## config.mk

```make
export PLATFORM = ihp-sg13g2
export DESIGN_NAME = st_commit_queue
export DESIGN_NICKNAME = d
export VERILOG_FILES = /design/src/rtl/st_commit_queue_pkg.sv /design/src/rtl/st_commit_queue.sv
export SDC_FILE = /design/constraint.sdc
export NUM_CORES = 2
export LEC_CHECK = 0
export BUFFER_PORTS_ARGS = -buffer_cell sg13g2_buf_2
export CAP_MARGIN = 20
export CORE_UTILIZATION = 55
export DETAILED_ROUTE_END_ITERATION = 8
export PLACE_DENSITY = 0.75
export RECOVER_POWER = 25
export SYNTH_ARGS = -nofsm -noshare
export SYNTH_HDL_FRONTEND = slang
export SYNTH_SLANG_ARGS = --single-unit
```

## constraint.sdc

```tcl
create_clock -name clk -period 2.85 [get_ports clk]
set_input_delay 0.285 -clock clk [delete_from_list [all_inputs] [get_ports clk]]
set_output_delay 0.285 -clock clk [all_outputs]
set_load 0.01 [all_outputs]
```

## src/rtl/st_commit_queue_pkg.sv

```systemverilog
// Shared types for the in-order store commit queue: entry layout, AGU/CDB
// packets, the completion broadcast and the write FSM states.
package st_commit_queue_pkg;

  localparam int ST_QUEUE_DEPTH = 8;
  localparam int ST_TAG_W       = $clog2(ST_QUEUE_DEPTH) + 1;
  localparam int BMASK_W        = 4;
  localparam int BR_BIT_W       = $clog2(BMASK_W);

  localparam logic [31:0] WORD_ALIGN_MASK = 32'hFFFF_FFFC;

  typedef struct packed {
    logic [31:0] addr;
    logic [31:0] wdata;
    logic [3:0]  wmask;
  } mem_pkt_t;

  typedef struct packed {
    logic                broadcast;
    logic                br_mispred;
    logic [BR_BIT_W-1:0] br_bit;
  } cdb_pkt_t;

  typedef struct packed {
    logic                st_tag_broadcast;
    logic [ST_TAG_W-1:0] store_tag;
  } st_tag_pkt_t;

  typedef struct packed {
    logic               valid;
    logic               addr_valid;
    logic               committed;
    logic [BMASK_W-1:0] bmask;
    logic [31:0]        addr;
    logic [31:0]        wdata;
    logic [3:0]         wmask;
  } st_entry_t;

  typedef enum logic {ST_IDLE, ST_WRITE} st_fsm_t;

endpackage

```

## src/rtl/st_commit_queue.sv

```systemverilog
// In-order store queue: allocates tags at dispatch, captures AGU results,
// writes committed stores to memory and broadcasts each retired tag.
module st_commit_queue
  import st_commit_queue_pkg::*;
#(
  parameter int QUEUE_DEPTH = ST_QUEUE_DEPTH
) (
  input  logic                clk,
  input  logic                rst_n,
  input  logic                st_alloc_valid,
  input  logic [BMASK_W-1:0]  st_alloc_bmask,
  output logic                st_alloc_ready,
  output logic [ST_TAG_W-1:0] st_alloc_tag,
  output logic [ST_TAG_W-1:0] st_youngest_tag,
  output logic                st_empty,
  input  logic                st_addr_wen,
  input  logic [ST_TAG_W-1:0] st_addr_tag,
  input  mem_pkt_t            st_addr_pkt,
  input  logic                rob_commit_st,
  output logic [31:0]         dmem_addr,
  output logic [3:0]          dmem_wmask,
  output logic [31:0]         dmem_wdata,
  input  logic                dmem_resp,
  input  cdb_pkt_t            cdb_pkt2,
  output st_tag_pkt_t         st_tag_pkt
);

  localparam int IDX_W = $clog2(QUEUE_DEPTH);
  localparam int TAG_W = IDX_W + 1;

  st_entry_t        r_entries [QUEUE_DEPTH];
  logic [TAG_W-1:0] r_head;
  logic [TAG_W-1:0] r_commit;
  logic [TAG_W-1:0] r_tail;
  st_fsm_t          r_state;
  logic [31:0]      r_dmem_addr;
  logic [31:0]      r_dmem_wdata;
  logic [3:0]       r_dmem_wmask;
  st_tag_pkt_t      r_tag_pkt;

  logic [IDX_W-1:0]       w_head_idx;
  logic [IDX_W-1:0]       w_commit_idx;
  logic [IDX_W-1:0]       w_tail_idx;
  logic [IDX_W-1:0]       w_agu_idx;
  logic                   w_empty;
  logic                   w_full;
  logic                   w_mispred;
  logic                   w_correct;
  logic                   w_alloc;
  logic                   w_commit;
  logic                   w_retire;
  logic [BMASK_W-1:0]     w_alloc_bmask;
  logic [QUEUE_DEPTH-1:0] w_victim;
  logic [TAG_W-1:0]       w_live;
  logic [TAG_W-1:0]       w_occupancy;
  logic [TAG_W-1:0]       w_agu_offset;
  logic [TAG_W-1:0]       w_slot;
  logic [TAG_W-1:0]       w_rollback_tail;
  logic                   w_agu_ok;
  st_entry_t              w_head_entry;
  logic                   w_head_committed;
  logic                   w_head_addr_valid;
  logic                   w_issue;
  mem_pkt_t               w_head_pkt;

  assign w_head_idx   = r_head[IDX_W-1:0];
  assign w_commit_idx = r_commit[IDX_W-1:0];
  assign w_tail_idx   = r_tail[IDX_W-1:0];
  assign w_agu_idx    = st_addr_tag[IDX_W-1:0];

  assign w_empty   = (r_head == r_tail);
  assign w_full    = (w_head_idx == w_tail_idx) && (r_head[IDX_W] != r_tail[IDX_W]);
  assign w_mispred = cdb_pkt2.broadcast & cdb_pkt2.br_mispred;
  assign w_correct = cdb_pkt2.broadcast & ~cdb_pkt2.br_mispred;
  assign w_alloc   = st_alloc_valid & st_alloc_ready;
  assign w_commit  = rob_commit_st & (r_commit != r_tail);
  assign w_retire  = (r_state == ST_WRITE) & dmem_resp;

  always_comb begin
    w_alloc_bmask = st_alloc_bmask;
    if (w_correct) w_alloc_bmask[cdb_pkt2.br_bit] = 1'b0;
  end

  always_comb begin
    w_victim = '0;
    for (int i = 0; i < QUEUE_DEPTH; i++) begin
      w_victim[i] = w_mispred & r_entries[i].valid & ~r_entries[i].committed &
                    r_entries[i].bmask[cdb_pkt2.br_bit];
    end
  end

  // Victims are contiguous at the young end, so the oldest one is the new tail.
  assign w_live = r_tail - r_commit;
  always_comb begin
    w_rollback_tail = r_tail;
    w_slot          = '0;
    for (int k = QUEUE_DEPTH - 1; k >= 0; k--) begin
      w_slot = r_commit + TAG_W'(k);
      if ((TAG_W'(k) < w_live) && w_victim[w_slot[IDX_W-1:0]]) w_rollback_tail = w_slot;
    end
  end

  assign w_occupancy  = r_tail - r_head;
  assign w_agu_offset = st_addr_tag - r_head;
  assign w_agu_ok     = st_addr_wen & (w_agu_offset < w_occupancy) &
                        r_entries[w_agu_idx].valid & ~w_victim[w_agu_idx];

  // Same-cycle commit and AGU results are forwarded so the write issues next cycle.
  assign w_head_entry      = r_entries[w_head_idx];
  assign w_head_committed  = w_head_entry.committed | (w_commit & (r_commit == r_head));
  assign w_head_addr_valid = w_head_entry.addr_valid | (w_agu_ok & (w_agu_idx == w_head_idx));
  assign w_issue           = (r_state == ST_IDLE) & ~w_empty & w_head_entry.valid &
                             w_head_committed & w_head_addr_valid;

  always_comb begin
    w_head_pkt = st_addr_pkt;
    if (w_head_entry.addr_valid) begin
      w_head_pkt.addr  = w_head_entry.addr;
      w_head_pkt.wdata = w_head_entry.wdata;
      w_head_pkt.wmask = w_head_entry.wmask;
    end
  end

  always_ff @(posedge clk or negedge rst_n) begin
    if (!rst_n) begin
      for (int i = 0; i < QUEUE_DEPTH; i++) r_entries[i] <= '0;
    end else begin
      for (int i = 0; i < QUEUE_DEPTH; i++) begin
        if (w_victim[i]) r_entries[i].valid <= 1'b0;
        if (w_correct)   r_entries[i].bmask[cdb_pkt2.br_bit] <= 1'b0;
      end
      if (w_commit) r_entries[w_commit_idx].committed <= 1'b1;
      if (w_agu_ok) begin
        r_entries[w_agu_idx].addr       <= st_addr_pkt.addr;
        r_entries[w_agu_idx].wdata      <= st_addr_pkt.wdata;
        r_entries[w_agu_idx].wmask      <= st_addr_pkt.wmask;
        r_entries[w_agu_idx].addr_valid <= 1'b1;
      end
      if (w_alloc) begin
        r_entries[w_tail_idx] <= '{valid: 1'b1, addr_valid: 1'b0, committed: 1'b0,
                                   bmask: w_alloc_bmask, addr: '0, wdata: '0, wmask: '0};
      end
      if (w_retire) r_entries[w_head_idx].valid <= 1'b0;
    end
  end

  always_ff @(posedge clk or negedge rst_n) begin
    if (!rst_n) begin
      r_head   <= '0;
      r_commit <= '0;
      r_tail   <= '0;
    end else begin
      if (w_retire) r_head <= r_head + TAG_W'(1);
      if (w_commit) r_commit <= r_commit + TAG_W'(1);
      if (w_mispred)    r_tail <= w_rollback_tail;
      else if (w_alloc) r_tail <= r_tail + TAG_W'(1);
    end
  end

  // Passing through IDLE after every response limits throughput to one store per two cycles.
  always_ff @(posedge clk or negedge rst_n) begin
    if (!rst_n) begin
      r_state      <= ST_IDLE;
      r_dmem_addr  <= '0;
      r_dmem_wdata <= '0;
      r_dmem_wmask <= '0;
      r_tag_pkt    <= '0;
    end else begin
      r_tag_pkt <= '0;
      case (r_state)
        ST_IDLE: begin
          if (w_issue) begin
            r_state      <= ST_WRITE;
            r_dmem_addr  <= w_head_pkt.addr & WORD_ALIGN_MASK;
            r_dmem_wdata <= w_head_pkt.wdata;
            r_dmem_wmask <= w_head_pkt.wmask;
          end
        end
        ST_WRITE: begin
          if (dmem_resp) begin
            r_state      <= ST_IDLE;
            r_dmem_addr  <= '0;
            r_dmem_wdata <= '0;
            r_dmem_wmask <= '0;
            r_tag_pkt    <= '{st_tag_broadcast: 1'b1, store_tag: r_head};
          end
        end
        default: r_state <= ST_IDLE;
      endcase
    end
  end

  always @(posedge clk) begin
    if (rst_n && rob_commit_st) begin
      assert (r_commit != r_tail) else $error("store commit with no uncommitted store");
    end
  end

  assign st_alloc_ready  = ~w_full & ~w_mispred;
  assign st_alloc_tag    = r_tail;
  assign st_youngest_tag = r_tail - TAG_W'(1);
  assign st_empty        = w_empty;
  assign dmem_addr       = r_dmem_addr;
  assign dmem_wdata      = r_dmem_wdata;
  assign dmem_wmask      = r_dmem_wmask;
  assign st_tag_pkt      = r_tag_pkt;

endmodule

```

# After elaboration in Yosys (flattened, before gate mapping)
# Cells that the tools add are included.
# Widths: inputs -> output; s select.
dict set report word_totals {
  register_bits 686
  inputBits 86
  output_inout_bits 83
  elab_cells 309
}
dict set report classes {
  n_addsub 13
  magnitude_cmp 28
  eq_ne 9
  mux 108
  n_bitwise 69
  reduce_logical 17
}
# cell count
set ops {}
lappend ops {{$bwmux 600} 7}
lappend ops {{$mux 600} 4}
lappend ops {{$demux 75 s3} 7}
lappend ops {{$bmux 75 s3} 2}
lappend ops {{$mux 75} 6}
lappend ops {{$mux 68} 2}
lappend ops {{$pmux 32 s2} 2}
lappend ops {{$mux 32} 3}
lappend ops {{$mux 4} 22}
lappend ops {{$mux 74} 1}
lappend ops {{$mux 73} 1}
lappend ops {{$and 1x1->1} 39}
lappend ops {{$and 4x4->4} 9}
lappend ops {{$lt 3x4->1 const B} 9}
lappend ops {{$mux 36} 1}
lappend ops {{$mux 1} 28}
lappend ops {{$bmux 1 s3} 9}
lappend ops {{$add 4x3->4 const B} 4}
lappend ops {{$bmux 1 s2} 8}
lappend ops {{$ge 4x4->1 const B} 4}
lappend ops {{$lt 3x4->1 const A} 4}
lappend ops {{$lt 4x1->1 const B} 4}
lappend ops {{$not 3->4} 4}
lappend ops {{$logic_and 1x1->1} 14}
lappend ops {{other kinds (24)} 50}

# Depth between registers and ports, before layout
dict set report logic_depth {
  word_depth 18
  ltp_mapped 18
  ltp_nobuf 11
}

# Least setup slack after synthesis
# OpenSTA, ideal clock, no wires.
dict set report synth_timing {
  path_type {input -> register}
  start {input cdb_pkt2[1] (netlist name)}
  end {register r_tail[1] (netlist: st_alloc_tag[1])}
  setup_time_ns 0.133
  arrival_time_ns 1.963
  required_ns 2.717
  path_slack_ns 0.754
  cell_stages 16
  n_path_buf 6
  cell_sequence {buf_16 > buf_16 > mux2_1 > and2_1 > mux4_1 > a221oi_1 > a22oi_1 > buf_1 > o21ai_1 > buf_4 > and4_1 > buf_1 > and3_1 > buf_8 > or4_1 > nand4_1}
}
dict set report synth_between {
  elab_chain_len 14
  word_cells_on_any_way 58
  cone_classes {eq/ne: 1; mux: 40; bitwise: 8; reduce/logical: 9}
}
# element line
set synth_lines {}
lappend synth_lines {{start: declaration} st_commit_queue.sv:24} ;# input cdb_pkt_t cdb_pkt2,
lappend synth_lines {{$bmux 1 s2} st_commit_queue.sv:88} ;# r_entries[i].bmask[cdb_pkt2.br_bit];
lappend synth_lines {{$mux 1 (not written as such)} st_commit_queue.sv:88}
lappend synth_lines {{$and 1x1->1} st_commit_queue.sv:87} ;# w_victim[i] = w_mispred & r_entries[i].valid & ~r_entries[i].committed &
lappend synth_lines {{$bmux 1 s3} st_commit_queue.sv:99} ;# if ((TAG_W'(k) < w_live) && w_victim[w_slot[IDX_W-1:0]]) w_rollback_tail = w_slot;
lappend synth_lines {{$mux 1 (not written as such)} st_commit_queue.sv:99}
lappend synth_lines {{$logic_and 1x1->1} st_commit_queue.sv:99}
lappend synth_lines {{$mux 4 (7 in a row)} st_commit_queue.sv:99}
lappend synth_lines {{$mux 4} st_commit_queue.sv:155} ;# if (w_mispred) r_tail <= w_rollback_tail;
lappend synth_lines {{end signal: assignment} st_commit_queue.sv:155}
lappend synth_lines {{end signal: assignment} st_commit_queue.sv:156} ;# else if (w_alloc) r_tail <= r_tail + TAG_W'(1);
lappend synth_lines {{end: declaration} st_commit_queue.sv:34} ;# logic [TAG_W-1:0] r_tail;
# Several ways; a longest one is shown, not always the timed one. The select of a mux whose other input is x is not followed.
# A chain may end at the register's enable or synchronous reset.

# Worst setup path in the final report
dict set report layout_timing {
  start {register r_head[2]}
  end {register r_entries[404] (netlist name)}
}
dict set report layout_between {
  elab_chain_len 10
  word_cells_on_any_way 18
  cone_classes {add/sub: 2; order compare: 1; eq/ne: 1; mux: 6; bitwise: 7; reduce/logical: 1}
}
# element line
set layout_lines {}
lappend layout_lines {{start: declaration} st_commit_queue.sv:32} ;# logic [TAG_W-1:0] r_head;
lappend layout_lines {{start signal: assignment} st_commit_queue.sv:153} ;# if (w_retire) r_head <= r_head + TAG_W'(1);
lappend layout_lines {{$sub 4x4->4, on equally long branches} {st_commit_queue.sv:104, st_commit_queue.sv:103}}
lappend layout_lines {{$lt 4x4->1} st_commit_queue.sv:105} ;# assign w_agu_ok = st_addr_wen & (w_agu_offset < w_occupancy) &
lappend layout_lines {{$and 1x1->1 (2 in a row)} st_commit_queue.sv:105}
lappend layout_lines {{$and 1x1->1} st_commit_queue.sv:106} ;# r_entries[w_agu_idx].valid & ~w_victim[w_agu_idx];
lappend layout_lines {{$mux 600} st_commit_queue.sv:133} ;# if (w_agu_ok) begin
lappend layout_lines {{$bwmux 600} st_commit_queue.sv:140} ;# r_entries[w_tail_idx] <= '{valid: 1'b1, addr_valid: 1'b0, committed: 1'b0,
lappend layout_lines {{$mux 600} st_commit_queue.sv:139} ;# if (w_alloc) begin
lappend layout_lines {{$bwmux 600} st_commit_queue.sv:143} ;# if (w_retire) r_entries[w_head_idx].valid <= 1'b0;
lappend layout_lines {{$mux 600 *} st_commit_queue.sv:143}
lappend layout_lines {{end signal: indexed assignment} st_commit_queue.sv:140}
lappend layout_lines {{end: declaration} st_commit_queue.sv:31} ;# st_entry_t r_entries [QUEUE_DEPTH];
# Mark *: on every way between the ends. The rest lies on a longest branch, timed or not.

==> results by group <==
Yosys
  • Post-synthesis xor/xnor area fraction: 0.739%
  • Cells after Synth: approximately 4,200
  • Main synth FF type: dfrbpq_1
  • Post-synthesis register bit count: ~670
  • Sequential share of the synthesized area: 49.0%
  • Mapped Area: 66,800 sq um
  • Post-synthesis mux area share: around 5.6%
  • Synth cell types: 38
  • Ys Warns: 1
  • Simple-gate area share of the yosys netlist: between 20% and 30%
  • Mapped Avg Cell Area: approximately 16 sq um
  • Largest family of logic cells by synthesized area: simple AND/OR/NAND/NOR gates
  • Compound-Gate Fraction of Synth Area: 15.1%

Layout
  • Fin nets: 4,856
  • Commonest non-fill, non-tap cell in the layout: nand2_1
  • Most frequent cells in the layout: nand2_1, a21oi_1, dfrbpq_1
  • Share of cells above drive strength 1: 8.66%
  • Area Overhead vs Synth: 12.8%
  • N_diodes: 0
  • Filler instances: 5,901

Clock network
  • Clock Tree Buf Depth: 3
  • CTS buffer count: 101
  • Clock latency on the worst-skew pair: about 0.35 ns
  • Reg clk slew, reported paths: 0.03 ns
  • PostCTS Resize Cnt: 0
  • Root Buffer: buf_16
  • TritonCTS clock tree: built
  • Depth of the CTS H-tree: 4
  • CTS Hold Buffers Added: 0
  • CTS sink cnt: 668
  • Setup Fix Bufs, Post-CTS: 0

Timing
  • Min Hold Slack: 0.155 ns
  • Worst Tran Pin Value: 0.686 ns
  • Post-layout min period: 2.68 ns
  • Final slew viol count: 0
  • Period utilization: 94.0%
  • Max-fanout violation count: 1
  • Fmax: 373 MHz
  • Final setup fails: 0
  • Clk_skew: 0.0115 ns
  • Setup TNS: 0 ns
  • Rel. slew slack: 72.7%
  • Final hold viol count: 0
  • RSZ-0062 raised after global routing: false
  • Final WS setup: ~0.17 ns

Flow run
  • Max-cap violations: 0

Floorplanning
  • Chip width: roughly 380 microns
  • Initial Util: 55.8%
  • Die ar.: 147,000 sq um
  • Row cnt: 91
  • # Taps: 0
  • Top Ports: 169
  • Core ar.: 120,000 sq um
  • Die Ht: about 380 microns

Route
  • Via count: between 30,000 and 40,000
  • Via/cell ratio: 7.06
  • Metal4 Wirelength: 10,600 microns
  • Metal2 WL: 80,500 microns
  • WL final: 166,000 microns
  • Routed wl Metal3: between 70,000 and 80,000 microns
  • Initial DRC count: 2,608
  • ANT nets after route: 0
  • DRC errors left: 0
  • DR pass1 iterations: 5
  • Routed len/inst: between 30 and 40 microns

Critical path
  • Crit Path Category: reg -> reg
  • Worst Path Required: 3.06 ns
  • Crit start category: flop
  • Crit path max fanout: 8
  • Data arrival, critical path: ~2.9 ns
  • Critical path endpoint category: flop

Global routing
  • Largest net degree at the start of global routing: 17
  • Antenna violations before repair: 0
  • Vias in the first global route: 32,600
  • First-pass GRT wire length: 248,000 microns
  • GR Overflow Total: 0
  • Total GRT Usage: 14.3%

Pwr
  • Leakage: 3260 nW
  • Peak supply drop: 11,400 uV
  • Pwr dens: approximately 540 nW/um^2
  • Design Power: 40.4 mW

Placement
  • Place WS: -0.0456 ns
  • IO buf count: 164
  • Post-DP HPWL: 128,000 microns
  • Gp weighted congestion: 0.482

Outcome
  • Outcome: finished, violations left
  • Violated checks: fanout limit

Hold path
  • Min-delay worst type: in -> reg
registers in the layout, summed over array words and instances (netlist names):
register / cells
dmem_addr: 30
r_commit: 4
r_state: 1
r_entries: 584
dmem_wdata: 32
r_head: 4
st_tag_pkt: 5
st_alloc_tag: 4
dmem_wmask: 4
kinds of logic after synthesis:
group,count (synthesis)
other,1
DFF,668
xor gates and xnor gates,34
and+or+nand+nor,1785
buffers and inverters,507
AOI/OAI and AO/OA,1051
muxes,149
stage by stage:
step / utilization (%) / cell area, sq um / instances
2_1_floorplan: - / 66800 / 4196
3_5_place_dp: 58.7 / 70200 / 4667
5_1_grt: 63.0 / 75400 / 4781
3_3_place_gp: 58.7 / 70200 / 4665
4_1_cts: 63.0 / 75400 / 4781
6_report: 63.0 / 75400 / 4781
metal layers:
metal,track usage [%],vias up,share of wire (%)
Metal5,0.0854,-,0.37
Metal4,0.802,44,6.4
Metal3,22.9,1421,45
Metal2,34.6,16200,48
Metal1,-,16100,-
power by group:
group          internal (mW)  total, mW  switching (mW)
registers               17.7       19.1            1.41
clock network           5.75       8.71            2.95
logic                   5.31       12.6            7.29
Yosys cell counts, types with 22 or more instances:
master | number | area share, %
a21oi_1 | 674 | 9.2
a221oi_1 | 55 | 1.2
a22oi_1 | 133 | 2.2
and2_1 | 45 | 0.61
buf_1 | 292 | 3.2
buf_2 | 115 | 1.6
buf_4 | 36 | 0.78
buf_8 | 30 | 1.1
dfrbpq_1 | 668 | 49
inv_1 | 30 | 0.24
mux2_1 | 97 | 2.6
mux4_1 | 52 | 3.0
nand2_1 | 718 | 7.8
nand2b_1 | 486 | 6.6
nand3_1 | 223 | 3.0
nand3b_1 | 76 | 1.4
nor2_1 | 135 | 1.5
nor2b_1 | 25 | 0.34
nor3_1 | 25 | 0.34
o21ai_1 | 182 | 2.5
xnor2_1 | 22 | 0.48
critical path, cell delays in order (launching register included):
cell and delay [ns]:
dfrbpq_1 0.32, inv_1 0.22, buf_1 0.22, o21ai_1 0.13, o21ai_1 0.07, xor2_1 0.12
nor3_1 0.10, a22oi_1 0.15, or2_1 0.29, nor3_1 0.26, buf_2 0.25, buf_8 0.13
buf_2 0.13, nand2_1 0.08, a21oi_1 0.07
final cells by class:
class / count / area (sq um) / share of cell area [%]
Sequential cell: 668 / 32700 / 43.4
Multi-Input combinational cell: 3019 / 29400 / 39.0
Timing Repair Buffer: 947 / 7930 / 10.5
Clock buffer: 113 / 5130 / 6.80
Inverter: 31 / 171 / 0.226
Tie cell: 2 / 14.5 / 0.0193
Clock inverter: 1 / 10.9 / 0.0144
final timing paths:
check	startpoint	endpoint	depth (start not counted)	slack, ns
worst max-delay path	r_head[2]	r_entries[404]	14	0.17
worst min-delay path	dmem_resp	r_state	2	0.15
worst max register to register	r_head[2]	r_entries[404]	14	0.17
worst min register to register	r_entries[297]	r_entries[297]	2	0.30
max in group asynchronous	rst_n	r_entries[373]	5	1.35
min in group asynchronous	rst_n	r_entries[2]	2	0.53
(Power assumes the default switching activity.)
